**src/rtl/unidade_mul_div_pkg.sv**
```systemverilog
// pacote_riscv: shared definitions for the RV32M multiply/divide unit.
//   - funct3 codes of the eight M-extension operations
//   - control state encoding (OCIOSO -> CALC -> FIM)
//   - number of radix-2 iterations per operation
package pacote_riscv;

  localparam logic [2:0] F3_MUL    = 3'b000;
  localparam logic [2:0] F3_MULH   = 3'b001;
  localparam logic [2:0] F3_MULHSU = 3'b010;
  localparam logic [2:0] F3_MULHU  = 3'b011;
  localparam logic [2:0] F3_DIV    = 3'b100;
  localparam logic [2:0] F3_DIVU   = 3'b101;
  localparam logic [2:0] F3_REM    = 3'b110;
  localparam logic [2:0] F3_REMU   = 3'b111;

  typedef enum logic [1:0] {
    OCIOSO = 2'b00,
    CALC   = 2'b01,
    FIM    = 2'b10
  } estado_t;

  localparam int unsigned CICLOS_CALC = 32;

  // All divide/remainder codes have funct3[2] set.
  function automatic logic op_e_divisao(input logic [2:0] f3);
    return f3[2];
  endfunction

endpackage

```
**src/rtl/unidade_mul_div_divisor.sv**
```systemverilog
// divisor_restaurador: one combinational step of unsigned restoring division.
//   resto_in  : partial remainder (always < divisor on entry)
//   quoc_in   : dividend bits still to shift in (MSB first), quotient bits
//               accumulate at the LSB end
//   divisor   : divisor magnitude
//   resto_out : updated partial remainder
//   quoc_out  : shifted dividend/quotient word with the new quotient bit
module divisor_restaurador #(
  parameter int unsigned XLEN = 32
) (
  input  logic [XLEN-1:0] resto_in,
  input  logic [XLEN-1:0] quoc_in,
  input  logic [XLEN-1:0] divisor,
  output logic [XLEN-1:0] resto_out,
  output logic [XLEN-1:0] quoc_out
);

  logic [XLEN:0] parcial;
  logic [XLEN:0] diferenca;

  // parcial < 2*divisor, so a non-negative difference always fits in XLEN
  // bits and the top bit of the difference is a clean borrow flag.
  always_comb begin
    parcial   = {resto_in, quoc_in[XLEN-1]};
    diferenca = parcial - {1'b0, divisor};
    if (!diferenca[XLEN]) begin
      resto_out = diferenca[XLEN-1:0];
      quoc_out  = {quoc_in[XLEN-2:0], 1'b1};
    end else begin
      resto_out = parcial[XLEN-1:0];
      quoc_out  = {quoc_in[XLEN-2:0], 1'b0};
    end
  end

endmodule

```
**src/rtl/unidade_mul_div.sv**
```systemverilog
// unidade_mul_div: iterative RV32M multiply/divide unit.
//   clk, rst     : clock, asynchronous active-high reset
//   start        : operation request, accepted only when idle
//   funct3       : M-extension operation code
//   read1, read2 : rs1 / rs2 operands from the register bank
//   rd_in        : destination register index
//   busy         : high while an operation is in flight (core stalls)
//   done         : one-cycle result-valid pulse
//   wr           : register bank write enable (done with rd != 0)
//   rd           : destination index of the last result
//   write_data   : last result, held until the next completion
module unidade_mul_div
  import pacote_riscv::*;
#(
  parameter int unsigned XLEN = 32
) (
  input  logic            clk,
  input  logic            rst,
  input  logic            start,
  input  logic [2:0]      funct3,
  input  logic [XLEN-1:0] read1,
  input  logic [XLEN-1:0] read2,
  input  logic [4:0]      rd_in,
  output logic            busy,
  output logic            done,
  output logic            wr,
  output logic [4:0]      rd,
  output logic [XLEN-1:0] write_data
);

  localparam logic [XLEN-1:0] MIN_NEG = {1'b1, {(XLEN-1){1'b0}}};

  estado_t           estado;
  logic [5:0]        contador;
  logic [2:0]        op;
  logic [4:0]        rd_lat;
  logic [XLEN-1:0]   mag_a;
  logic [XLEN-1:0]   mag_b;
  logic [XLEN-1:0]   orig_a;
  logic              neg_res;
  logic              neg_rem;
  logic              div_zero;
  logic              div_ovf;
  // Multiply: {partial product high, remaining multiplier bits}.
  // Divide:   {partial remainder, dividend/quotient word}.
  logic [2*XLEN-1:0] acc;

  logic              sinal_a;
  logic              sinal_b;
  logic [XLEN-1:0]   abs_a;
  logic [XLEN-1:0]   abs_b;
  logic              ovf_in;

  logic [XLEN:0]     soma_mul;
  logic [2*XLEN-1:0] acc_mul;
  logic [XLEN-1:0]   resto_div;
  logic [XLEN-1:0]   quoc_div;

  logic [2*XLEN-1:0] produto;
  logic [XLEN-1:0]   quociente;
  logic [XLEN-1:0]   resto;
  logic [XLEN-1:0]   resultado;

  assign busy = (estado != OCIOSO);

  // Operand sign flags and magnitudes, evaluated on the request inputs.
  always_comb begin
    sinal_a = 1'b0;
    sinal_b = 1'b0;
    case (funct3)
      F3_MUL, F3_MULH, F3_DIV, F3_REM: begin
        sinal_a = read1[XLEN-1];
        sinal_b = read2[XLEN-1];
      end
      F3_MULHSU: sinal_a = read1[XLEN-1];
      default: ;
    endcase
    abs_a  = sinal_a ? -read1 : read1;
    abs_b  = sinal_b ? -read2 : read2;
    ovf_in = ((funct3 == F3_DIV) || (funct3 == F3_REM)) &&
             (read1 == MIN_NEG) && (read2 == '1);
  end

  // Shift-add multiply step: add the multiplicand when the current
  // multiplier LSB is set, then shift the whole accumulator right.
  always_comb begin
    soma_mul = {1'b0, acc[2*XLEN-1:XLEN]} + {1'b0, (acc[0] ? mag_a : '0)};
    acc_mul  = {soma_mul, acc[XLEN-1:1]};
  end

  divisor_restaurador #(
    .XLEN(XLEN)
  ) u_divisor (
    .resto_in (acc[2*XLEN-1:XLEN]),
    .quoc_in  (acc[XLEN-1:0]),
    .divisor  (mag_b),
    .resto_out(resto_div),
    .quoc_out (quoc_div)
  );

  // Sign correction and RISC-V special cases.
  always_comb begin
    produto   = neg_res ? -acc : acc;
    quociente = neg_res ? -acc[XLEN-1:0] : acc[XLEN-1:0];
    resto     = neg_rem ? -acc[2*XLEN-1:XLEN] : acc[2*XLEN-1:XLEN];
    resultado = '0;
    case (op)
      F3_MUL:                       resultado = produto[XLEN-1:0];
      F3_MULH, F3_MULHSU, F3_MULHU: resultado = produto[2*XLEN-1:XLEN];
      F3_DIV, F3_DIVU: begin
        if (div_zero)     resultado = '1;
        else if (div_ovf) resultado = MIN_NEG;
        else              resultado = quociente;
      end
      F3_REM, F3_REMU: begin
        if (div_zero)     resultado = orig_a;
        else if (div_ovf) resultado = '0;
        else              resultado = resto;
      end
      default: ;
    endcase
  end

  always_ff @(posedge clk or posedge rst) begin
    if (rst) begin
      estado     <= OCIOSO;
      contador   <= '0;
      op         <= '0;
      rd_lat     <= '0;
      mag_a      <= '0;
      mag_b      <= '0;
      orig_a     <= '0;
      neg_res    <= 1'b0;
      neg_rem    <= 1'b0;
      div_zero   <= 1'b0;
      div_ovf    <= 1'b0;
      acc        <= '0;
      done       <= 1'b0;
      wr         <= 1'b0;
      rd         <= '0;
      write_data <= '0;
    end else begin
      done <= 1'b0;
      wr   <= 1'b0;
      case (estado)
        OCIOSO: begin
          if (start) begin
            estado   <= CALC;
            contador <= '0;
            op       <= funct3;
            rd_lat   <= rd_in;
            mag_a    <= abs_a;
            mag_b    <= abs_b;
            orig_a   <= read1;
            neg_res  <= sinal_a ^ sinal_b;
            neg_rem  <= sinal_a;
            div_zero <= (read2 == '0);
            div_ovf  <= ovf_in;
            acc      <= op_e_divisao(funct3) ? {{XLEN{1'b0}}, abs_a}
                                             : {{XLEN{1'b0}}, abs_b};
          end
        end
        CALC: begin
          contador <= contador + 6'd1;
          // Steps run with contador = 0..31; the cycle at 32 registers the
          // corrected result, so done appears 33 edges after start.
          if (contador == 6'(CICLOS_CALC)) begin
            estado     <= FIM;
            write_data <= resultado;
            rd         <= rd_lat;
            done       <= 1'b1;
            wr         <= (rd_lat != '0);
          end else begin
            acc <= op_e_divisao(op) ? {resto_div, quoc_div} : acc_mul;
          end
        end
        FIM:     estado <= OCIOSO;
        default: estado <= OCIOSO;
      endcase
    end
  end

endmodule

```
**config.mk**
```make
export PLATFORM = ihp-sg13g2
export DESIGN_NAME = unidade_mul_div
export DESIGN_NICKNAME = d
export VERILOG_FILES = /design/src/rtl/unidade_mul_div_pkg.sv /design/src/rtl/unidade_mul_div_divisor.sv /design/src/rtl/unidade_mul_div.sv
export SDC_FILE = /design/constraint.sdc
export NUM_CORES = 1
export LEC_CHECK = 0
export ABC_AREA = 1
export BUFFER_PORTS_ARGS = -buffer_cell sg13g2_buf_2
export CAP_MARGIN = 20
export CORE_ASPECT_RATIO = 1.25
export CORE_UTILIZATION = 60
export DETAILED_ROUTE_END_ITERATION = 16
export GPL_ROUTABILITY_DRIVEN = 0
export HOLD_SLACK_MARGIN = 0.15
export PLACE_DENSITY = 0.8
export SLEW_MARGIN = 10
export SYNTH_ARGS = -nofsm -noshare
export SYNTH_HDL_FRONTEND = slang
export SYNTH_SLANG_ARGS = --single-unit
```
**constraint.sdc**
```tcl
create_clock -name clk -period 6.2 [get_ports clk]
set_clock_uncertainty 0.05 [all_clocks]
set_input_delay 0.31 -clock clk [delete_from_list [all_inputs] [get_ports clk]]
set_output_delay 0.31 -clock clk [all_outputs]
set_load 0.02 [all_outputs]
```
# Word-level counts from Yosys, hierarchy flattened
# Index checks and enable logic that the tools add are counted.
# W data, S select, Z words.
# classes
addsub	8
eq_ne	18
n_mux	29
bitwise	1
reduce_logical	20
# op_table
cell	count
$mux W32	11
$mux W64	4
$neg A32 Y32	4
$pmux W32 S4	1
$pmux W64 S2	1
$eq A32 B32 Y1 const B	2
$neg A64 Y64	1
$add A32 B32 Y33	1
$sub A33 B32 Y33	1
$logic_not A32 Y1	1
$eq A3 B3 Y1 const B	6
$pmux W6 S2	1
$eq A3 B2 Y1 const B	3
$reduce_and A2 Y1	4
$mux W1	7
$add A6 B1 Y6 const B	1
$eq A3 B1 Y1 const B	2
$eq A6 B6 Y1 const B	1
$logic_not A3 Y1	2
$mux W6	1
$ne A2 B2 Y1 const B	3
$reduce_bool A5 Y1	1
$reduce_or A5 Y1	1
$mux W2	2
other kinds (11)	14
# word_totals
regBits	219
in_bits	75
out_inout_bits	40
wordCells	92

# Longest topological paths before layout
# Gate-level depths: netlist of the first run.
# logic_depth
ltp_word	7
depth_mapped	46
mapped_depth_nobuf	42

# By module
# From an unflattened synthesis of the first run, not the netlist that was laid out.
# hier_totals
cells_unflattened	2609
area_unflattened_um2	31284.8
# by_module_without_submodules
mod	n_inst	cells_each	area_per_inst_um2	seq_area_each_um2
unidade_mul_div	1	2226	27750.8	10679.6
divisor_restaurador	1	383	3534.0	0.0

# Worst setup path after synthesis of the first run
# Ideal clock, no wire load.
# synth_timing
path_type	flip-flop to flip-flop
startpoint	register acc[0]
endpoint	register write_data[31]
setup_ns	0.130
arrival_ns	3.099
t_required_ns	6.020
slack_ns	2.921
path_stages_with_launch	40
path_buffers	3
synth_period_minus_slack_ns	3.279
cell_sequence	dfrbpq_1 -> buf_16 -> nor2_2 -> nand3_1 -> nor2_2 -> inv_2 -> nor2_2 -> inv_2 -> nor2_2 -> nand3_1 -> nor2_2 -> inv_2 -> nor3_2 -> nand2_2 -> nor2_2 -> inv_2 -> nor2_2 -> inv_2 -> [4 not listed] -> nor2_2 -> inv_2 -> nor2_2 -> inv_2 -> nor4_2 -> inv_2 -> nor3_2 -> nand2_2 -> nor2_2 -> nand3_1 -> nor2_2 -> nand2_2 -> buf_8 -> buf_16 -> o21ai_1 -> xnor2_1 -> a221oi_1 -> a22oi_1
# synth_via
elab_chain_cells	5
elab_cells_between_ends	7
# synth_lines
element	line	rtl
start: declaration	unidade_mul_div.sv:46	logic [2*XLEN-1:0] acc;
start signal: assignment	unidade_mul_div.sv:159	acc <= op_e_divisao(funct3) ? {{XLEN{1'b0}}, abs_a}
start signal: assignment	unidade_mul_div.sv:174	acc <= op_e_divisao(op) ? {resto_div, quoc_div} : acc_mul;
$neg A32 Y32	unidade_mul_div.sv:104	quociente = neg_res ? -acc[XLEN-1:0] : acc[XLEN-1:0];
$mux W32	unidade_mul_div.sv:104	
$mux W32	unidade_mul_div.sv:112	else if (div_ovf) resultado = MIN_NEG;
$mux W32	unidade_mul_div.sv:111	if (div_zero) resultado = '1;
$pmux W32 S4 *	unidade_mul_div.sv:107	case (op)
end signal: assignment	unidade_mul_div.sv:169	write_data <= resultado;
end: declaration	unidade_mul_div.sv:28	output logic [XLEN-1:0] write_data
# Every way passes the cells marked *; elsewhere a longest branch is shown, timed or not.
# A chain may end at the register's enable or synchronous reset.

# Final worst setup path of the first run
# layout_timing
startpoint	register acc[0]
endpoint	register write_data[16]
# Same word-level chain as after synthesis.

==> results of run 1 <==
[kinds of logic (layout without fill, tap and decap cells)]
kind of cell	after synthesis	after routing
simple gates	1081	1081
compound gates	607	607
buf+inv	464	667
flops	218	218
xor+xnor	118	118
mux	14	14
[per-stage QoR]
step | setup WS, ns | util | power [uW] | hold WS (ns)
CTS | 1.97 | 0.664 | 8420 | 0.152
floorplan | 1.94 | - | 6190 | 0.214
global placement | 2.14 | 0.626 | 7080 | 0.228
global route | 1.52 | 0.664 | 9080 | 0.152
finish | 1.89 | 0.664 | 8520 | 0.172
detailed placement | 2.03 | 0.626 | 7220 | 0.237
[layer usage]
metal / part of all wire / up-vias
Metal5: 0.0017 / -
Metal2: 0.46 / 8042
Metal1: - / 8777
Metal4: 0.092 / 21
Metal3: 0.45 / 978
[state kept, by name, summed over array words and instances, names as in the netlist, 2 cells and up]
| register | flops |
|---|---|
| rd | 5 |
| mag_b | 32 |
| acc | 64 |
| rd_lat | 5 |
| mag_a | 32 |
| estado | 2 |
| op | 3 |
| contador | 6 |
| orig_a | 31 |
| write_data | 32 |
[layout make-up]
cell class	count	area share
Inverter	280	0.0476
Timing Repair Buffer	353	0.0912
Clock buffer	34	0.0431
Sequential cell	218	0.321
Multi-Input combinational cell	1820	0.497
[power by group through the flow]
stage | Combinational [uW] | Clock [uW] | Sequential (uW)
4_1_cts | 3920 | 1150 | 3340
3_3_place_gp | 3750 | 0 | 3340
3_5_place_dp | 3870 | 0 | 3350
2_1_floorplan | 3040 | 0 | 3150
5_1_grt | 4460 | 1210 | 3410
6_report | 4020 | 1160 | 3350
[cell usage after synthesis]
library cell    n
a21o_1          9
a21oi_1       318
a21oi_2         5
a221oi_1       19
a22oi_1        85
and2_1         12
and3_1          3
and3_2          1
buf_1         149
buf_16          2
buf_2          20
buf_4           7
buf_8           6
dfrbpq_1      218
inv_1         264
inv_16          1
inv_2          15
mux2_1         14
nand2_1       414
nand2_2        10
nand2b_1       45
nand3_1       135
nand3b_1       11
nand4_1        11
nor2_1        300
nor2_2         13
nor2b_1        37
nor3_1         74
nor3_2          6
nor4_1          4
nor4_2          3
o21ai_1       171
or2_1           2
xnor2_1        99
xor2_1         19
[worst max-delay path, delay by kind of cell, from the launching register on]
family / cells / cell delay [ns]
AND/OR/NAND/NOR: 25 / 2.68
flip-flops: 1 / 0.24
buffers and inverters: 12 / 0.89
AO/OA/AOI/OAI: 3 / 0.33
[timing repair]
action | 4_1_cts | 5_1_grt
setup endpoints to repair | 0 | 0
hold buffers | 28 | 1
gates resized for setup | 0 | 0
endpoints found under the hold margin | 28 | 1
[how the worst max path moves through the flow]
stage                      to  slack, ns  cells past startpoint
2_1_floorplan          acc[0]       1.94                      1
3_3_place_gp   write_data[16]       2.14                     40
3_5_place_dp   write_data[16]       2.03                     40
4_1_cts        write_data[16]       1.97                     40
5_1_grt        write_data[16]       1.52                     40
6_report       write_data[16]       1.89                     40
==> results_dict.tcl, run 1 <==
set metrics [dict create \
    use_metal2 0.349 \
    nNetsFinal 2781 \
    final_common_cell "nand2_1" \
    cts_max_level 2 \
    critical_path.slowest_cell "dfrbpq_1" \
    clock_latency_ns 0.31 \
    maxSlewViolCount 0 \
    synth_simple_gate_area_share 0.287 \
    metal4_usage 0.00933 \
    outcome "completed" \
    final_area_um2 33200 \
    start_kind "flip-flop" \
    worstMarginPinSlew_ns 0.433 \
    seqCellArea_um2 10700 \
    syn_area_um2 30400 \
    period_minus_slack_ns 4.31 \
    layout.cells.non_filler 2705 \
    rsz0062_at_grt "false" \
    p_seq_frac 0.393 \
    clk_pin_slew_ns 0.03 \
    overflow 0 \
    drive_above_1_share 0.0747 \
    drc 0 \
    synth_seq_area_share 0.352 \
    ios 115 \
    required_ns 6.32 \
    synth_comb_area_leader "simple AND/OR/NAND/NOR gates" \
    metal4_length_um 6980 \
    postRouteAntennaNets 0 \
    synth_mux_area_frac 0.00837 \
    synthToLayoutAreaGrowth_pct 9.45 \
    layout_common_cells "414 x nand2_1, 318 x a21oi_1, 300 x nor2_1" \
    core_um2 50100 \
    yosys-top-cells-area "dfrbpq_1 35%, nand2_1 9.9%, a21oi_1 9.5%" \
    port_buffers 114 \
    crit_arrival_ns 4.43 \
    synth_cell_type_count 35 \
    cp_max_fo 8 \
    peakVddDrop_mv 6.78 \
    reg2reg_depth 40 \
    cts_made_buffers 33 \
    grt_pass1_vias 16694 \
    final-setup-viol-count 0 \
    grt.busiest_layer "Metal2" \
    fill_cells 2638 \
    r2r-end "write_data[16]" \
    r2r_setup_slack_ns 1.89 \
    drt_wl_total_um 75700 \
    tns_ns 0 \
    grt_usage 0.145 \
    switching_share 0.406 \
    power.internal_uw 5060 \
    clkPwrFrac 0.136 \
    yosys_register_bits 218 \
    metal2_length_um 34800 \
    hold_path_end "orig_a[20]" \
    cp_common_cell "nor2_2" \
    p_switching_uw 3460 \
    min_from "read1[20]" \
    synth_area_per_cell_um2 12.1 \
    synth_xor_area_frac 0.0564 \
    dpl_cell_area_um2 31300 \
    antenna_cells 0 \
    drv_fanout 0 \
    cp-startpoint "acc[0]" \
    netlist_instances 2502 \
    synth_compound_area_frac 0.192 \
    grtUsagemetal3 0.235 \
    max_stage_delay_ns 0.24 \
    reg2reg_from "acc[0]" \
    cts_setup_buffers 0 \
    route.metal3.wl_um 33700 \
    synth_top_area_cell "dfrbpq_1" \
    firstDrtPassIters 6 \
    endpoint_kind "flip-flop" \
    max_freq_mhz 232 \
    fp-row-count 66 \
    dieWidth_um 236 \
    die_y_um 287 \
    tapCellCount 0 \
    maxCapViolations 0 \
    hpwl_um 61400 \
    viasPerCell 6.59 \
    vias 17818 \
    yosysWarnings 1 \
    final.period_utilization 0.695 \
    leakage_uw 1.22 \
    ctsRootBufferMaster "buf_8" \
    crit_type "flip-flop to flip-flop" \
    slew-limit-headroom 0.827 \
    hold_class "input pin to flip-flop" \
    drt_iter0_markers 1817 \
    cts.sinks 218 \
    clk_path_buf_depth 3 \
    placed_cells_incl_taps 2642 \
    cts_tree "done" \
    die_area_um2 67700 \
    hold_viol_final 0 \
    multi_input_area_um2 16500 \
    pwr_density_cell_nw_per_um2 257 \
    antenna_found_initial 0 \
    comb_power_share 0.471 \
    initial_core_util 0.607 \
    wl_per_cell_um 28.0 \
    grt_pass1_wl_um 115000 \
    min_path_cells 3 \
    grt_max_degree 9 \
    syn_nets 2577 \
    yosys.area.top_type_share 0.352 \
]
Power figures use the tool's default switching activity.
==> run 2: changes to the inputs <==
- CORE_UTILIZATION: 60 -> 56
- PLACE_DENSITY: 0.8 -> 0.79
- clock period: 6.2 -> 3.6 ns (I/O delays scaled with it)
==> results_dict.tcl, run 2 (same netlist as run 1, synthesis figures left out) <==
set metrics [dict create \
    outcome "complete, but fails checks" \
    failed_checks "negative setup slack" \
    critPathTopFamily "buffers and inverters" \
    crit_type "flip-flop to flip-flop" \
    dieWidth_um 243 \
    pwr_density_cell_nw_per_um2 438 \
    grt_pass1_wl_um 119000 \
    ctsRootBufferMaster "buf_8" \
    drc 0 \
    largest_register_ffs 64 \
    port_buffers 114 \
    min_from "read2[0]" \
    overflow 0 \
    critical_path.slowest_cell "dfrbpq_2" \
    cp_max_fo 4 \
    largest-register "acc" \
    start_kind "flip-flop" \
    cts_max_level 2 \
    layout_common_cells "406 x buf_1, 365 x nand2_1, 313 x a21oi_1" \
    reg2reg_from "acc[32]" \
    grt_max_degree 9 \
    maxCapViolations 0 \
    clock_latency_ns 0.32 \
    viasPerCell 6.67 \
    tapCellCount 0 \
    endpoint_kind "flip-flop" \
    grt_pass1_vias 17166 \
    cts.sinks 218 \
    final-setup-viol-count 24 \
    crit_arrival_ns 4.08 \
    vias 19810 \
    peakVddDrop_mv 10.7 \
    antenna_cells 0 \
    cp_common_cell "buf_1" \
    cts_made_buffers 33 \
    cp-startpoint "acc[32]" \
    clk_pin_slew_ns 0.03 \
    die_y_um 295 \
    core_um2 53400 \
    leakage_uw 1.32 \
    hold_viol_final 0 \
    hold_class "input pin to flip-flop" \
    hpwl_um 62000 \
    ios 115 \
    drt_iter0_markers 2079 \
    final_common_cell "buf_1" \
    fp-row-count 68 \
    worstMarginPinSlew_ns 0.552 \
    layout.cells.non_filler 2972 \
    wl_per_cell_um 28.5 \
    rsz0062_at_grt "true" \
    setup_slack_ns -0.327 \
    clk_path_buf_depth 3 \
    nNetsFinal 3048 \
    antenna_found_initial 0 \
    placed_cells_incl_taps 2681 \
    drt_wl_total_um 84800 \
    max_freq_mhz 255 \
    drive_above_1_share 0.103 \
    postRouteAntennaNets 0 \
    final.period_utilization 1.09 \
    period_minus_slack_ns 3.93 \
    firstDrtPassIters 5 \
    max_stage_delay_ns 0.20 \
    fill_cells 2636 \
    holdWs_ns 0.215 \
    grt_usage 0.140 \
    initial_core_util 0.568 \
    synthToLayoutAreaGrowth_pct 19.1 \
    crit_buf_inv 41 \
    die_area_um2 71800 \
    slew-limit-headroom 0.780 \
    maxSlewViolCount 0 \
    cts_tree "done" \
    required_ns 3.76 \
    drv_fanout 0 \
]
==> run 2: cell types whose count changed in the layout (fill, tap and decap cells not counted), sizes merged <==
cell	delta
buf	+219
dlygate4sd3	+48
==> run 2: cell type report <==
| class | count | area [um2] | area share |
|---|---|---|---|
| Multi-Input combinational cell | 1820 | 16800 | 0.465 |
| Sequential cell | 218 | 10700 | 0.296 |
| Timing Repair Buffer | 620 | 5640 | 0.156 |
| Inverter | 280 | 1580 | 0.0438 |
| Clock buffer | 34 | 1430 | 0.0396 |
==> run 2: repair_timing <==
action	in CTS	in global routing
resized for setup	12	91
endpoints found under the setup margin	30	80
cloned	0	0
hold buffers	77	0
hold endpoints to repair	110	0
setup buffers	12	168
pin swaps	2	48
==> run 2: final timing paths <==
| kind | end | slack [ns] | depth (start not counted) |
|---|---|---|---|
| setup / recovery | acc[33] | -0.33 | 49 |
| hold / removal | mag_b[1] | 0.22 | 4 |
| setup reg to reg | acc[33] | -0.33 | 49 |
| hold reg to reg | write_data[26] | 0.24 | 2 |
| max in group asynchronous | write_data[21] | 1.94 | 7 |
| min in group asynchronous | orig_a[15] | 0.49 | 3 |
==> run 2: worst register-to-register path, delay by kind of cell, from the launching register on <==
kind / cells / stage delay [ns]
buffers and inverters: 41 / 3.09
AND/OR/NAND/NOR: 7 / 0.39
flip-flops: 1 / 0.20
XOR/XNOR: 1 / 0.09
==> run 2: power by group <==
part,switching (uW),internal [uW],total (uW)
Clock,737,1270,2000
Combinational,4910,3130,8050
Sequential,829,4960,5790
Total,6480,9360,15800
==> run 2: layer usage <==
metal | part of all wire | GRT usage | wire (um) | vias to the layer above
Metal5 | 0.0025 | 0 | 211 | -
Metal4 | 0.12 | 0.0148 | 10200 | 27
Metal3 | 0.42 | 0.220 | 35800 | 1399
Metal2 | 0.45 | 0.337 | 38600 | 9087
Metal1 | - | - | - | 9297
==> run 2: stage by stage <==
stage | total power [uW] | area, um2 | setup WS (ns) | setup TNS, ns | util
after floorplan | 10600 | 30400 | 0.321 | 0 | -
after global placement | 12400 | 31700 | -0.0257 | -0.0257 | 0.594
after detailed placement | 12700 | 31700 | -0.112 | -1.43 | 0.594
after CTS | 14800 | 34500 | -0.0105 | -0.0195 | 0.647
after global routing | 16700 | 36200 | -0.500 | -14.28 | 0.677
final | 15800 | 36200 | -0.327 | -1.14 | 0.677
==> run 3: changes to the inputs <==
- GPL_TIMING_DRIVEN: unset -> 0
- MAX_ROUTING_LAYER: unset -> Metal4
==> results_dict.tcl, run 3 (same netlist as run 1, synthesis figures left out) <==
set metrics [dict create \
    outcome "complete, but fails checks" \
    failed_checks "negative setup slack" \
    hpwl_um 79400 \
    grt_pass1_wl_um 150000 \
    min_path_cells 4 \
    grt_max_degree 9 \
    synthToLayoutAreaGrowth_pct 27.6 \
    layout_common_cells "593 x buf_1, 332 x nand2_1, 287 x a21oi_1" \
    metal4_length_um 24200 \
    cp_common_cell "buf_1" \
    cts_made_buffers 33 \
    slew-limit-headroom 0.826 \
    max_freq_mhz 214 \
    cts_tree "done" \
    viasPerCell 7.15 \
    drt_iter0_markers 3306 \
    nNetsFinal 3262 \
    port_buffers 106 \
    cp_max_fo 2 \
    postRouteAntennaNets 0 \
    reg2reg_depth 50 \
    setup_slack_ns -1.08 \
    cts.sinks 218 \
    final-setup-viol-count 48 \
    cts_max_level 2 \
    grt_usage 0.256 \
    endpoint_kind "flip-flop" \
    hold_class "input pin to flip-flop" \
    critPathTopFamily "buffers and inverters" \
    firstDrtPassIters 5 \
    start_kind "flip-flop" \
    clk_pin_slew_ns 0.03 \
    route.metal3.wl_um 42200 \
    layout.cells.non_filler 3186 \
    antenna_found_initial 0 \
    pwr_density_cell_nw_per_um2 448 \
    antenna_cells 0 \
    worstMarginPinSlew_ns 0.437 \
    holdWs_ns 0.190 \
    drc 0 \
    initial_core_util 0.568 \
    final.period_utilization 1.30 \
    crit_buf_inv 35 \
    wl_per_cell_um 34.8 \
    vias 22783 \
    drv_fanout 0 \
    fp-row-count 68 \
    die_area_um2 71800 \
    overflow 0 \
    clk_path_buf_depth 3 \
    crit_arrival_ns 4.82 \
    crit_cells 50 \
    leakage_uw 1.23 \
    tns_ns -24.80 \
    rsz0062_at_grt "true" \
    final_common_cell "buf_1" \
    drive_above_1_share 0.134 \
    hold_viol_final 0 \
    largest_register_ffs 64 \
    core_um2 53400 \
    ios 115 \
    metal2_length_um 44400 \
    drt_wl_total_um 111000 \
    peakVddDrop_mv 10.3 \
    required_ns 3.74 \
    critical_path.slowest_cell "dfrbpq_2" \
    ctsRootBufferMaster "buf_8" \
    clock_latency_ns 0.32 \
    period_minus_slack_ns 4.68 \
    crit_type "flip-flop to flip-flop" \
    die_y_um 295 \
    fin_util 0.725 \
    maxSlewViolCount 0 \
    placed_cells_incl_taps 2779 \
    tapCellCount 0 \
    largest-register "acc" \
    max_stage_delay_ns 0.21 \
    grt_pass1_vias 19612 \
    maxCapViolations 0 \
    dieWidth_um 243 \
]
-- run 3: cell count changes in the layout (fill, tap and decap cells not counted), sizes merged --
cell / delta
buf: +225
dlygate4sd3: -11
-- run 3: worst paths after layout --
check | start | to | slack (ns)
setup / recovery | acc[0] | write_data[15] | -1.08
hold / removal | read2[4] | mag_b[4] | 0.19
setup reg to reg | acc[0] | write_data[15] | -1.08
hold reg to reg | write_data[28] | write_data[28] | 0.25
max in group asynchronous | rst | acc[19] | 2.26
min in group asynchronous | rst | acc[63] | 0.35
-- run 3: final cells by class --
cell class / instances / area [um2]
Buffer: 182 / 1660
Multi-Input combinational cell: 1820 / 17200
Timing Repair Buffer: 652 / 6170
Inverter: 280 / 1610
Fill cell: 2342 / 14700
Clock buffer: 34 / 1430
Sequential cell: 218 / 10700
-- run 3: timing repair --
item | CTS | global route
hold buffers | 66 | 1
setup endpoints to repair | 66 | 90
pin swaps | 35 | 87
cloned | 0 | 0
gates resized for setup | 79 | 172
setup buffers | 191 | 185
endpoints found under the hold margin | 94 | 1
-- run 3: power breakdown --
group	internal (uW)	switching (uW)	total, uW
Clock	1270	764	2030
Sequential	4960	687	5640
Combinational	3560	6110	9660
-- run 3: worst register-to-register path, delay by kind of cell, from the launching register on --
family | cells | stage delay, ns
buf+inv | 35 | 2.76
compound gates | 1 | 0.10
simple gates | 14 | 1.45
flops | 1 | 0.21
-- run 3: stage by stage --
stage	worst slack [ns]	area, um2	power, uW
after floorplan	0.321	30400	10600
after CTS	-0.551	36900	15600
after global placement	-0.376	31300	12700
final	-1.08	38700	17300
after detailed placement	-0.998	32600	13300
after global routing	-1.19	38700	18000
-- run 3: routing by layer --
layer | global-route usage | part of all wire | vias up
Metal1 | - | - | 9759
Metal4 | 0.0693 | 0.22 | 0
Metal5 | - | 0 | -
Metal3 | 0.257 | 0.38 | 2686
Metal2 | 0.441 | 0.40 | 10338
